[config.mk]
export PLATFORM = asap7
export DESIGN_NAME = pc_gen
export DESIGN_NICKNAME = d
export VERILOG_FILES = /design/src/rtl/pc_gen.sv
export SDC_FILE = /design/constraint.sdc
export NUM_CORES = 1
export LEC_CHECK = 0
export BUFFER_PORTS_ARGS = -buffer_cell BUFx3_ASAP7_75t_R
export CORE_MARGIN = 1.5
export CORE_UTILIZATION = 59
export CORNER = BC
export DETAILED_ROUTE_END_ITERATION = 8
export PLACE_DENSITY = 0.87
export SETUP_SLACK_MARGIN = 40.0
export SYNTH_ARGS = -nofsm -noshare
export SYNTH_HDL_FRONTEND = slang
export SYNTH_SLANG_ARGS = --single-unit
[constraint.sdc]
# times in ps, capacitances in fF
create_clock -name clk -period 275 [get_ports clk]
set_input_delay 68.75 -clock clk [delete_from_list [all_inputs] [get_ports clk]]
set_output_delay 68.75 -clock clk [all_outputs]
set_load 1 [all_outputs]
[src/rtl/pc_gen.sv]
// pc_gen: fetch-stage program counter with prioritised trap/branch redirects,
// start-up valid flag and a circular return-address stack for return prediction.
module pc_gen #(
    parameter int                 ADDR_W    = 32,
    parameter int                 STEP      = 1,
    parameter logic [ADDR_W-1:0]  RESET_VEC = '0,
    parameter int                 RAS_DEPTH = 4
) (
    input  logic              clk,
    input  logic              rst,
    input  logic              stall,
    input  logic              trap_req,
    input  logic [ADDR_W-1:0] trap_vec,
    input  logic              branch_true,
    input  logic [ADDR_W-1:0] new_addr,
    input  logic              ras_push,
    input  logic [ADDR_W-1:0] push_addr,
    input  logic              ras_pop,
    output logic [ADDR_W-1:0] pc_output,
    output logic              pc_valid,
    output logic              ras_empty,
    output logic              ras_full,
    output logic              ras_underflow
);
    localparam int PW = $clog2(RAS_DEPTH);
    localparam int CW = PW + 1;

    logic [ADDR_W-1:0] ras [RAS_DEPTH];
    logic [PW-1:0]     top, top_nx, wr_ptr;
    logic [CW-1:0]     cnt, cnt_nx;
    logic [ADDR_W-1:0] pc_nx;
    logic              hint_ok, pop_hit, do_push;

    assign ras_empty = cnt == '0;
    assign ras_full  = cnt == CW'(RAS_DEPTH);

    always_comb begin
        hint_ok = pc_valid & ~trap_req & ~branch_true & ~stall;
        pop_hit = hint_ok & ras_pop & ~ras_empty;
        do_push = hint_ok & ras_push;
        // a push alongside a successful pop reuses the popped slot
        wr_ptr  = pop_hit ? top : top + PW'(1);
        pc_nx   = ~pc_valid ? pc_output : trap_req ? trap_vec : branch_true ? new_addr :
                  stall ? pc_output : pop_hit ? ras[top] : pc_output + ADDR_W'(STEP);
        cnt_nx  = ~pc_valid ? cnt : trap_req ? '0 :
                  pop_hit ? (do_push ? cnt : cnt - CW'(1)) :
                  do_push ? (ras_full ? cnt : cnt + CW'(1)) : cnt;
        top_nx  = pop_hit ? (do_push ? top : top - PW'(1)) : do_push ? top + PW'(1) : top;
    end

    always_ff @(posedge clk) begin
        if (rst) begin
            pc_output     <= RESET_VEC;
            pc_valid      <= 1'b0;
            cnt           <= '0;
            top           <= '0;
            ras_underflow <= 1'b0;
        end else begin
            pc_output     <= pc_nx;
            pc_valid      <= 1'b1;
            cnt           <= cnt_nx;
            top           <= top_nx;
            ras_underflow <= hint_ok & ras_pop & ras_empty;
        end
    end

    always_ff @(posedge clk)
        if (!rst && do_push) ras[wr_ptr] <= push_addr;
endmodule

==> results of run 1 <==
registers in the layout (all words and copies together) (netlist names), named ones only:
register and cells:
ras 128, cnt 3, pc_output 32, top 2
ras_underflow 1, pc_valid 1
cell families (layout without fill, tap and decap cells):
family,count (synthesis),in the layout,share of synthesized area [%]
compound gates,400,400,32.09
simple gates,304,304,20.87
buf+inv,194,350,8.452
flops,169,169,36.91
xor+xnor,14,14,1.682
layer usage:
metal | share of wire (%) | vias to the layer above
M7 | 0 | -
M6 | 0 | 0
M3 | 45 | 741
M4 | 13 | 79
M5 | 2.7 | 0
M2 | 39 | 5372
M1 | - | 3997
path summary, 6_finish.rpt:
kind	start	endpoint	slack, ps
hold reg to reg	ras[2][0]$_DFFE_PP_	ras[2][0]$_DFFE_PP_	46
hold / removal	push_addr[15]	ras[3][15]$_DFFE_PP_	19
setup / recovery	pc_valid$_DFF_P_	ras[2][1]$_DFFE_PP_	37
setup reg to reg	pc_valid$_DFF_P_	ras[2][1]$_DFFE_PP_	37
layout make-up:
cell class	count	area share [%]
multi-input cells	718	47.59
flip-flops and latches	169	30.81
repair buffers	207	12.74
clock buffers	24	3.031
inverters	111	3.031
well taps	110	2.002
clock inverters	8	0.8009
placed cells by master, fill, tap and decap left out, drive strengths merged:
cell	count
BUF	231
DFFHQN	169
NAND2	129
AO21	125
INV	117
OA21	113
NOR2	81
OA211	80
OR3	38
OAI21	35
AOI21	16
OR4	16
XNOR2	13
AO221	12
AND3	10
OR5	9
OR2	8
AOI221	7
AOI211	6
AND2	6
NOR3	4
AND4	3
OAI22	2
OA33	2
CKINVDC	2
XOR2	1
AO32	1
OA222	1
where the power goes:
group          internal [mW]  switching (mW)  leakage (nW)
logic                  0.235           0.156          85.5
registers               1.04          0.0709          23.5
clock network          0.514           0.386          5.30
per-stage QoR:
step | cell area, sq um | instances | hold WS (ps) | TNS (ps)
final | 160.2 | 1347 | 18.78 | 0
after global placement | 152.0 | 1300 | 44.98 | -8.582
after global routing | 160.2 | 1347 | 16.98 | 0
after CTS | 158.4 | 1334 | 16.41 | 0
after detailed placement | 152.0 | 1300 | 45.33 | -75.69
after floorplan | 138.8 | 1081 | 44.08 | 0
worst max-delay path: stages, from the launching register on:
cell and delay (ps):
DFFHQNx1_ASAP7_75t_R 38, OR4x2_ASAP7_75t_R 37, OR3x2_ASAP7_75t_R 33, OR3x1_ASAP7_75t_R 23, AO21x2_ASAP7_75t_R 29, BUFx24_ASAP7_75t_R 29, NAND2x1_ASAP7_75t_R 12, OA21x2_ASAP7_75t_R 17
timing repair:
action                                  in CTS  in global routing
resized for setup                            7                  6
endpoints found under the setup margin      10                 34
pin swaps                                    0                  3
setup buffers                                2                 12
gates cloned                                 0                  1
synthesized netlist by cell type (9+ instances only):
cell type,instances,share of area [%]
AND3x1_ASAP7_75t_R,10,0.66
AO21x1_ASAP7_75t_R,125,8.2
AO221x1_ASAP7_75t_R,12,1.3
AOI21x1_ASAP7_75t_R,16,1.4
BUFx2_ASAP7_75t_R,63,3.4
BUFx3_ASAP7_75t_R,18,1.2
DFFHQNx1_ASAP7_75t_R,169,37
INVx1_ASAP7_75t_R,111,3.6
NAND2x1_ASAP7_75t_R,129,8.5
NOR2x1_ASAP7_75t_R,81,5.3
OA211x2_ASAP7_75t_R,80,7.0
OA21x2_ASAP7_75t_R,113,8.6
OAI21x1_ASAP7_75t_R,35,3.1
OR3x1_ASAP7_75t_R,36,2.4
OR4x1_ASAP7_75t_R,15,1.1
OR5x1_ASAP7_75t_R,9,0.79
XNOR2x2_ASAP7_75t_R,13,1.6
==> reports/metrics.sh, run 1 <==
GRT_USE_TOTAL_PCT=10.75
DIE_Y_UM=18.04
TRITONCTS.NUM_BUFFERS=17
GRT_PASS1_WL_UM=4618
DRT_FIRST_ITER_VIOLATIONS=270
MAX-VDD-IR-DROP_mV=6.623
TRITONCTS='done'
POSTSYNTHCELLCOUNT=1081
TOTALWIRELENGTH_UM=2966
FINALMAXSLEWVIOLATIONS=0
TIMING.HOLD.WORST.CLASS='in2reg'
NUM_ROWS=55
ROUTE.ANTENNA.REMAINING_NETS=0
PORT_BUFS=138
MIN_DELAY_PATH_DEPTH=2
REG2REGPATHDEPTH=7
SETUP_VIOL_COUNT_FINAL=0
FINAL_CORE_AREA_UTILIZATION_PCT=71.86
POSTSYNTH.ASYNCRESETSHARE_PCT=0
DIE_X_UM=18.04
CLOCKROOTBUFFER='BUFx4_ASAP7_75t_R'
INITIAL_CORE_UTIL_PCT=59.90
ROUTED-VIA-COUNT=10190
FLOORPLAN.CORE_AREA_SQ_UM=222.9
FOOTPRINT_OF_THE_MULTI_INPUT_GATES_SQ_UM=76.24
GRT_UTIL_M3_PCT=19.91
DIE-AREA_SQ_UM=325.6
CLKTRANSATPATHREGS_PS=16
TRITONCTS_NUM_SINKS=169
LAYOUT_WORST_PATH_CYCLE_SHARE_PCT=86.56
MAXCLOCKFREQUENCY_MHz=4201
FIN_NETS=1327
M4_LAYER_USAGE_REPORTED_BY_GLOBAL_ROUTE_PCT=3.169
LAYOUT_SETUP_WS_PS=36.95
SYNTH_FP_NETS=1184
HPWLAFTERDP_UM=2174
CLK_LATENCY_PS=64
SETUP.WORST_PATH.CLASS='reg2reg'
CAP_VIOLATIONS=0
DETAIL_ROUTE.DRC_VIOLATIONS=0
POST_SYNTH_NUM_CELL_TYPES=33
CRIT_REQUIRED_PS=329
CRITICAL_PATH_PEAK_FANOUT=12
GPL.FINAL_WEIGHTED_CONGESTION=0.6085
DETAIL_ROUTE.WL_PER_CELL_UM=2.202
TIGHTEST_SLEW_PS=99.78
WORST_EP_ARRIVAL_TIME_PS=292
YS_DOMINANT_REG_CELL='DFFHQNx1_ASAP7_75t_R'
ANTENNA-DIODE-COUNT=0
VIAS_IN_THE_FIRST_GLOBAL_ROUTE=9104
GRT_BUSIEST_LAYER='M2'
LEAKAGE_nW=114.4
YOSYSWARNINGS=1
AREA.SEQUENTIAL_SQ_UM=49.35
PIN_COUNT=139
TOTALPOWERFINAL_mW=2.400
POST_CTS_HOLD_BUFFER_COUNT=0
POWER-PER-CELL-AREA_nW_PER_UM2=14980
CLK_PATH_BUF_DEPTH=2
HOLD_VIOLATIONS=0
WL_M3_UM=1329
TIMING.CRITICAL_PATH.FROM_TYPE='register'
CRIT_END_ELEMENT='register'
DETAILEDROUTE.FIRSTPASSITERATIONCOUNT=4
PIN_COUNT_OF_THE_BIGGEST_NET_ENTERING_GLOBAL_ROUTING=63
GRT_TOTAL_OVFL=0
SYN_TO_FINAL_GROWTH_PCT=19.98
RUN_STATUS='complete, no violations'
CTSHTREEMAXLEVEL=4
POST_SYNTH.CELL_AREA_AVG_SQ_UM=0.1235
NUM-FILL-CELLS=1060
SYNTH-SEQ-AREA-SHARE_PCT=36.91
SYNTH_SEQ_CELLS=169
M2_WIRELENGTH_UM=1157
DRIVE_ABOVE_1_SHARE_PCT=43.09
GRT_UTIL_M2_PCT=27.27
M4WIRELENGTH_UM=398
TIMING.MAX_SLEW.REL_SLACK_PCT=68.82
POST-ROUTE-MIN-PERIOD_PS=238.1
PLACE_WS_PS=-5.063
SYN_AREA_SQ_UM=133.5
FINCLKSKEW_PS=6.252
DETAIL_ROUTE.VIAS_PER_CELL=7.564
RSZ_0062_RAISED_AFTER_GLOBAL_ROUTING='yes'
Note: power is estimated with default switching activity, not from simulation.
==> inputs of run 2 (changes only) <==
--- a/config.mk
+++ b/config.mk
@@ -7,10 +7,10 @@
 export LEC_CHECK = 0
 export BUFFER_PORTS_ARGS = -buffer_cell BUFx3_ASAP7_75t_R
 export CORE_MARGIN = 1.5
-export CORE_UTILIZATION = 59
+export CORE_UTILIZATION = 40
 export CORNER = BC
 export DETAILED_ROUTE_END_ITERATION = 8
-export PLACE_DENSITY = 0.87
+export PLACE_DENSITY = 0.65
 export SETUP_SLACK_MARGIN = 40.0
 export SYNTH_ARGS = -nofsm -noshare
 export SYNTH_HDL_FRONTEND = slang
==> run 2 against run 1 <==
Compared with the run above:
- cell count rose by 3.0%
- combinational power barely moved
- non-clock buffer count rose by 15
- total power rose by 1.4%
- critical path depth rose by 1
- register-to-register slack improved by 3 ps
- sequential share of layout area fell by 0.45 points
- core utilization fell by 23 points
- clock-buffer cell count fell by 1
- sequential power barely moved
- critical path type unchanged
==> reports/metrics.sh, run 2 (synthesized netlist as in run 1, its figures left out) <==
DRT_FIRST_ITER_VIOLATIONS=223  # was 270
FINCLKSKEW_PS=4.583  # was 6.252 ps
MAX-VDD-IR-DROP_mV=4.857  # was 6.623 mV
INSTANCES_NO_FILL=1387  # was 1,347
FIN_NETS=1343  # was 1,327
HOLD_WS_PS=18.13  # was 18.78 ps
SETUP.WORST_PATH.CLASS='reg2reg'  # unchanged
GPL.FINAL_WEIGHTED_CONGESTION=0.5615  # was 0.6085
CLK_PWR_SHARE_PCT=38.4  # was 37.5%
NETSWITCHINGFRACTION_PCT=25.16  # was 25.58%
DIE_Y_UM=21.27  # was 18.04 um
POST_CTS_HOLD_BUFFER_COUNT=0  # unchanged
LARGEST_REGISTER_FFS=128  # unchanged
CRITICAL_PATH.STARTPOINT='pc_valid$_DFF_P_'  # unchanged
TOTALWIRELENGTH_UM=3184  # was 2966 um
TRITONCTS='done'  # unchanged
POST-PLACE-CELLS=1331  # was 1,300
NUM_ROWS=67  # was 55
INTERNAL_POWER_mW=1.820  # was 1.786 mW
GRT_USE_TOTAL_PCT=8.242  # was 10.75%
TIMING.CRITICAL_PATH.FROM_TYPE='register'  # unchanged
TIMING.MAX_SLEW.REL_SLACK_PCT=70.27  # was 68.82%
REG2REGPATHDEPTH=8  # was 7
CLK_PATH_BUF_DEPTH=2  # unchanged
LAYOUT_WORST_PATH_CYCLE_SHARE_PCT=85.36  # was 86.56%
DRIVE_ABOVE_1_SHARE_PCT=43.97  # was 43.09%
DETAIL_ROUTE.DRC_VIOLATIONS=0  # unchanged
MIN_DELAY_PATH_DEPTH=2  # unchanged
PIN_COUNT=139  # unchanged
LEAKAGE_nW=116.7  # was 114.4 nW
CRIT_END_ELEMENT='register'  # unchanged
RUN_STATUS='complete, no violations'  # unchanged
FINALMAXSLEWVIOLATIONS=0  # unchanged
POWER-PER-CELL-AREA_nW_PER_UM2=14960  # was 14,980 nW/um^2
TIMING.HOLD.WORST.CLASS='in2reg'  # unchanged
INITIAL_CORE_UTIL_PCT=40.44  # was 59.90%
MOSTFREQUENTLAYOUTCELLS='BUFx3_ASAP7_75t_R (186), DFFHQNx1_ASAP7_75t_R (165), AO21x1_ASAP7_75t_R (123)'  # was BUFx3_ASAP7_75t_R (184), DFFHQNx1_ASAP7_75t_R (165), AO21x1_ASAP7_75t_R (123)
RR_ENDPOINT='pc_output[9]$_SDFFE_PP0P_'  # was ras[2][1]$_DFFE_PP_
ROUTED-VIA-COUNT=10120  # was 10,190
SYN_TO_FINAL_GROWTH_PCT=21.76  # was 19.98%
TRITONCTS.NUM_BUFFERS=17  # unchanged
CLKTRANSATPATHREGS_PS=13  # was 16 ps
CLK_LATENCY_PS=65  # was 64 ps
FLOORPLAN.CORE_AREA_SQ_UM=330.2  # was 222.9 sq um
HOLD_VIOLATIONS=0  # unchanged
CAP_VIOLATIONS=0  # unchanged
PLACE_WS_PS=-2.901  # was -5.063 ps
POST-ROUTE-MIN-PERIOD_PS=234.7  # was 238.1 ps
CTSHTREEMAXLEVEL=4  # unchanged
TRITONCTS_NUM_SINKS=169  # unchanged
DETAILEDROUTE.FIRSTPASSITERATIONCOUNT=4  # unchanged
GRT_TOTAL_OVFL=0  # unchanged
CLOCKROOTBUFFER='BUFx4_ASAP7_75t_R'  # unchanged
LAYOUT_COMMONEST_CELL='BUFx3_ASAP7_75t_R'  # unchanged
VIAS_IN_THE_FIRST_GLOBAL_ROUTE=8898  # was 9,104
ANTENNA-DIODE-COUNT=0  # unchanged
DETAIL_ROUTE.WL_PER_CELL_UM=2.296  # was 2.202 um
LAYOUT_SETUP_WS_PS=40.27  # was 36.95 ps
DETAIL_ROUTE.VIAS_PER_CELL=7.299  # was 7.564
SWITCHING_POWER_mW=0.6119  # was 0.6137 mW
DPL-INSTANCE-AREA_SQ_UM=153.2  # was 152.0 sq um
HPWLAFTERDP_UM=2344  # was 2174 um
MAXCLOCKFREQUENCY_MHz=4260  # was 4201 MHz
P_COMB_SHARE_PCT=16.1  # was 16.3%
TIGHTEST_SLEW_PS=95.12  # was 99.78 ps
PORT_BUFS=138  # unchanged
DIE-AREA_SQ_UM=452.4  # was 325.6 sq um
FINISH.INSTANCE_AREA_SQ_UM=162.6  # was 160.2 sq um
DIE_X_UM=21.27  # was 18.04 um
WORST_EP_ARRIVAL_TIME_PS=285  # was 292 ps
SETUP_VIOL_COUNT_FINAL=0  # unchanged
PIN_COUNT_OF_THE_BIGGEST_NET_ENTERING_GLOBAL_ROUTING=47  # was 63
LAYOUT_TOP_REGISTERS='ras x128, pc_output x32, cnt x3'  # unchanged
RSZ_0062_RAISED_AFTER_GLOBAL_ROUTING='yes'  # unchanged
ROUTE.ANTENNA.REMAINING_NETS=0  # unchanged
HP-START='rst'  # was push_addr[15]
FINAL_CORE_AREA_UTILIZATION_PCT=49.24  # was 71.86%
SEQUENTIALPOWERSHARE_PCT=45.5  # was 46.1%
CRITICAL_PATH_PEAK_FANOUT=30  # was 12
REGMOSTFLOPS='ras'  # unchanged
GRT_PASS1_WL_UM=4819  # was 4618 um
HOLD-PATH-ENDPOINT='cnt[1]$_SDFFE_PP0P_'  # was ras[3][15]$_DFFE_PP_
SETUP.REG_TO_REG.WORST_SLACK_PS=40  # was 37 ps
CRIT_REQUIRED_PS=325  # was 329 ps
CRITICAL_PATH.REG2REG.STARTPOINT='pc_valid$_DFF_P_'  # unchanged
-- run 2: critical path, cell delays in order, from the launching register on --
cell                  delay, ps
DFFHQNx1_ASAP7_75t_R         38
OR4x2_ASAP7_75t_R            35
BUFx6f_ASAP7_75t_R           16
NOR3x2_ASAP7_75t_R           14
BUFx10_ASAP7_75t_R           25
OAI21x1_ASAP7_75t_R          18
OA211x2_ASAP7_75t_R          30
OA211x2_ASAP7_75t_R          23
AOI211x1_ASAP7_75t_R         11
-- run 2: cell type report --
| type | instances | area (sq um) |
|---|---|---|
| repair buffers | 222 | 21.80 |
| multi-input cells | 719 | 76.50 |
| fillers | 1719 | 167.6 |
| clock inverters | 9 | 1.050 |
| well taps | 134 | 3.907 |
| inverters | 111 | 4.870 |
| clock buffers | 23 | 5.103 |
| flip-flops and latches | 169 | 49.35 |
-- run 2: through the flow --
stage | setup TNS (ps) | total power [mW]
after floorplan | 0 | 1.408
after global placement | 0 | 1.520
after detailed placement | -3.650 | 1.521
after CTS | 0 | 2.438
after global routing | 0 | 2.490
final | 0 | 2.432
-- run 2: worst max path at each step --
stage,to,cells after the start
6_report,pc_output[9]$_SDFFE_PP0P_,8
3_3_place_gp,pc_output[1]$_SDFFE_PP0P_,8
3_5_place_dp,pc_output[1]$_SDFFE_PP0P_,8
4_1_cts,pc_output[19]$_SDFFE_PP0P_,7
2_1_floorplan,cnt[2]$_SDFFE_PP0P_,7
5_1_grt,ras_full,3
-- run 2: power groups by stage --
| stage | registers, mW | clock network (mW) | logic (mW) |
|---|---|---|---|
| 5_1_grt | 1.11 | 0.971 | 0.410 |
| 3_3_place_gp | 1.14 | 0 | 0.383 |
| 4_1_cts | 1.11 | 0.944 | 0.387 |
| 3_5_place_dp | 1.14 | 0 | 0.384 |
| 6_report | 1.11 | 0.935 | 0.391 |
| 2_1_floorplan | 1.13 | 0 | 0.277 |
-- run 2: timing repair --
action                     4_1_cts  5_1_grt
cloned                           0        4
pin swaps                        2        6
gates resized for setup          4       18
setup buffers                    3       17
setup endpoints to repair       68       75
-- run 2: routing by layer --
layer	vias to the layer above	routed length, um	GRT usage, %	part of all wire [%]
M1	4031	-	-	-
M2	5481	1415	21.09	44
M3	545	1381	14.64	43
M4	67	314	2.917	9.9
M5	0	72	1.730	2.3
M6	0	0	0	0
M7	-	0	0	0
==> inputs of run 3 (changes only) <==
--- a/config.mk
+++ b/config.mk
@@ -9,7 +9,9 @@
 export CORE_MARGIN = 1.5
 export CORE_UTILIZATION = 40
 export CORNER = BC
+export CTS_BUF_LIST = BUFx16f_ASAP7_75t_R
 export DETAILED_ROUTE_END_ITERATION = 8
+export GPL_ROUTABILITY_DRIVEN = 0
 export PLACE_DENSITY = 0.65
 export SETUP_SLACK_MARGIN = 40.0
 export SYNTH_ARGS = -nofsm -noshare
==> run 3 against run 2 <==
Compared with the run above:
- total power rose by 7.7%
- design area is 0.38% higher
- clock power is 20% higher
- sequential power hardly changed
- register-to-register slack better by 2 ps
- critical endpoint is now pc_output[17]$_SDFFE_PP0P_
- non-clock buffer count shrank 5
- critical path type unchanged
==> reports/metrics.sh, run 3 (synthesized netlist as in run 1, its figures left out) <==
RUN_STATUS='complete, no violations'  # unchanged
CRIT_REQUIRED_PS=311  # was 325 ps
GRT_TOTAL_OVFL=0  # unchanged
PORT_BUFS=138  # unchanged
FIN_NETS=1337  # was 1,343
HOLD_VIOLATIONS=0  # unchanged
SETUP_VIOL_COUNT_FINAL=0  # unchanged
PLACE_WS_PS=-2.901  # unchanged
TOTALPOWERFINAL_mW=2.620  # was 2.432 mW
SYN_TO_FINAL_GROWTH_PCT=22.22  # was 21.76%
CLK_LATENCY_PS=52  # was 65 ps
LEAKAGE_nW=117.0  # was 116.7 nW
RSZ_0062_RAISED_AFTER_GLOBAL_ROUTING='yes'  # unchanged
DRIVE_ABOVE_1_SHARE_PCT=43.46  # was 43.97%
TRITONCTS_NUM_SINKS=169  # unchanged
POST-ROUTE-MIN-PERIOD_PS=233.0  # was 234.7 ps
DIE_X_UM=21.27  # unchanged
PIN_COUNT_OF_THE_BIGGEST_NET_ENTERING_GLOBAL_ROUTING=47  # unchanged
REG2REGPATHDEPTH=7  # was 8
TIMING.CRITICAL_PATH.FROM_TYPE='register'  # unchanged
CLK_PATH_BUF_DEPTH=2  # unchanged
CTSHTREEMAXLEVEL=4  # unchanged
FLOORPLAN.CORE_AREA_SQ_UM=330.2  # unchanged
INITIAL_CORE_UTIL_PCT=40.44  # unchanged
MIN_DELAY_PATH_DEPTH=2  # unchanged
P_COMB_SHARE_PCT=14.9  # was 16.1%
NUM_ROWS=67  # unchanged
SETUP.REG_TO_REG.WORST_SLACK_PS=42  # was 40 ps
HOLD_WS_PS=30.96  # was 18.13 ps
TRITONCTS='done'  # unchanged
TOTALWIRELENGTH_UM=3183  # was 3184 um
TIMING.MAX_SLEW.REL_SLACK_PCT=69.45  # was 70.27%
HOLD-PATH-ENDPOINT='ras[3][18]$_DFFE_PP_'  # was cnt[1]$_SDFFE_PP0P_
MAX-VDD-IR-DROP_mV=5.709  # was 4.857 mV
CRITICAL_PATH_PEAK_FANOUT=6  # was 30
LAYOUT_WORST_PATH_CYCLE_SHARE_PCT=84.72  # was 85.36%
CLKTRANSATPATHREGS_PS=13  # about the same
DIE-AREA_SQ_UM=452.4  # unchanged
TRITONCTS.NUM_BUFFERS=17  # unchanged
SWITCHING_POWER_mW=0.6596  # was 0.6119 mW
LAYOUT_COMMONEST_CELL='BUFx3_ASAP7_75t_R'  # unchanged
DETAIL_ROUTE.DRC_VIOLATIONS=0  # unchanged
DETAIL_ROUTE.WL_PER_CELL_UM=2.305  # was 2.296 um
ANTENNA-DIODE-COUNT=0  # unchanged
LAYOUT_TOP_REGISTERS='ras x128, pc_output x32, cnt x3'  # unchanged
TIGHTEST_SLEW_PS=97.76  # was 95.12 ps
HP-START='push_addr[18]'  # was rst
SEQUENTIALPOWERSHARE_PCT=42.3  # was 45.5%
TIMING.HOLD.WORST.CLASS='in2reg'  # unchanged
INTERNAL_POWER_mW=1.961  # was 1.820 mW
GRT_PASS1_WL_UM=4839  # was 4819 um
ROUTE.ANTENNA.REMAINING_NETS=0  # unchanged
CLK_PWR_SHARE_PCT=42.8  # was 38.4%
FINALMAXSLEWVIOLATIONS=0  # unchanged
REGMOSTFLOPS='ras'  # unchanged
NETSWITCHINGFRACTION_PCT=25.17  # was 25.16%
GRT_USE_TOTAL_PCT=8.291  # was 8.242%
MAXCLOCKFREQUENCY_MHz=4292  # was 4260 MHz
PIN_COUNT=139  # unchanged
DIE_Y_UM=21.27  # unchanged
SETUP.WORST_PATH.CLASS='reg2reg'  # unchanged
RR_ENDPOINT='pc_output[17]$_SDFFE_PP0P_'  # was pc_output[9]$_SDFFE_PP0P_
WORST_EP_ARRIVAL_TIME_PS=269  # was 285 ps
CAP_VIOLATIONS=0  # unchanged
ROUTED-VIA-COUNT=10180  # was 10,120
DRT_FIRST_ITER_VIOLATIONS=240  # was 223
LAYOUT_SETUP_WS_PS=42.02  # was 40.27 ps
CRITICAL_PATH.REG2REG.STARTPOINT='pc_output[0]$_SDFFE_PP0P_'  # was pc_valid$_DFF_P_
HPWLAFTERDP_UM=2344  # unchanged
DETAIL_ROUTE.VIAS_PER_CELL=7.371  # was 7.299
POWER-PER-CELL-AREA_nW_PER_UM2=16060  # was 14,960 nW/um^2
CRITICAL_PATH.STARTPOINT='pc_output[0]$_SDFFE_PP0P_'  # was pc_valid$_DFF_P_
LARGEST_REGISTER_FFS=128  # unchanged
DETAILEDROUTE.FIRSTPASSITERATIONCOUNT=4  # unchanged
VIAS_IN_THE_FIRST_GLOBAL_ROUTE=8914  # was 8,898
CLOCKROOTBUFFER='BUFx16f_ASAP7_75t_R'  # was BUFx4_ASAP7_75t_R
CRIT_END_ELEMENT='register'  # unchanged
FINCLKSKEW_PS=9.353  # was 4.583 ps
MOSTFREQUENTLAYOUTCELLS='BUFx3_ASAP7_75t_R (184), DFFHQNx1_ASAP7_75t_R (165), AO21x1_ASAP7_75t_R (123)'  # was BUFx3_ASAP7_75t_R (186), DFFHQNx1_ASAP7_75t_R (165), AO21x1_ASAP7_75t_R (123)
## run 3: layout make-up
cell class / count / area [sq um]
flip-flops and latches: 169 / 49.35
inverters: 111 / 4.855
multi-input cells: 718 / 76.34
fillers: 1708 / 167.0
clock inverters: 12 / 1.210
repair buffers: 217 / 21.11
clock buffers: 20 / 6.415
well taps: 134 / 3.907
## run 3: power by group through the flow
stage          combinational [mW]  clock, mW  sequential, mW
2_1_floorplan               0.277          0            1.13
4_1_cts                     0.389       1.13            1.11
6_report                    0.390       1.12            1.11
5_1_grt                     0.408       1.16            1.11
3_3_place_gp                0.383          0            1.14
3_5_place_dp                0.384          0            1.14
## run 3: layer usage
| metal | global-route usage [%] | wire length [um] | vias up |
|---|---|---|---|
| M6 | 0 | 0 | 0 |
| M5 | 1.889 | 77 | 0 |
| M7 | 0 | 0 | - |
| M4 | 2.874 | 321 | 74 |
| M3 | 14.77 | 1392 | 559 |
| M2 | 21.09 | 1391 | 5530 |
| M1 | - | - | 4017 |
## run 3: worst max path at each step
stage | end | slack [ps]
finish | pc_output[17]$_SDFFE_PP0P_ | 42
global route | ras[2][6]$_DFFE_PP_ | 37
floorplan | cnt[2]$_SDFFE_PP0P_ | 16
CTS | pc_output[19]$_SDFFE_PP0P_ | 39
global placement | pc_output[1]$_SDFFE_PP0P_ | 0.08
detailed placement | pc_output[1]$_SDFFE_PP0P_ | -3
## run 3: what timing repair did
action                                 CTS  global route
setup endpoints to repair               72            13
gates resized for setup                  4            13
endpoints found under the hold margin    0             0
setup buffers                            6            10
pin swaps                                3             4
cloned                                   0             2
hold buffers                             0             0
## run 3: critical path, cell delays in order, from the launching register on
cell and delay [ps]:
DFFHQNx2_ASAP7_75t_R 47, OR5x1_ASAP7_75t_R 44, OR3x2_ASAP7_75t_R 33, BUFx2_ASAP7_75t_R 23, OR3x1_ASAP7_75t_R 25, AO21x1_ASAP7_75t_R 16
AO221x1_ASAP7_75t_R 21, AOI221x1_ASAP7_75t_R 11
## run 3: through the flow
| stage | area, sq um | TNS, ps | instances | util [%] |
|---|---|---|---|---|
| floorplan | 138.8 | 0 | 1081 | - |
| detailed placement | 153.2 | -3.650 | 1331 | 46.40 |
| global route | 163.2 | 0 | 1381 | 49.43 |
| global placement | 153.2 | 0 | 1331 | 46.40 |
| CTS | 161.4 | 0 | 1369 | 48.88 |
| finish | 163.2 | 0 | 1381 | 49.43 |
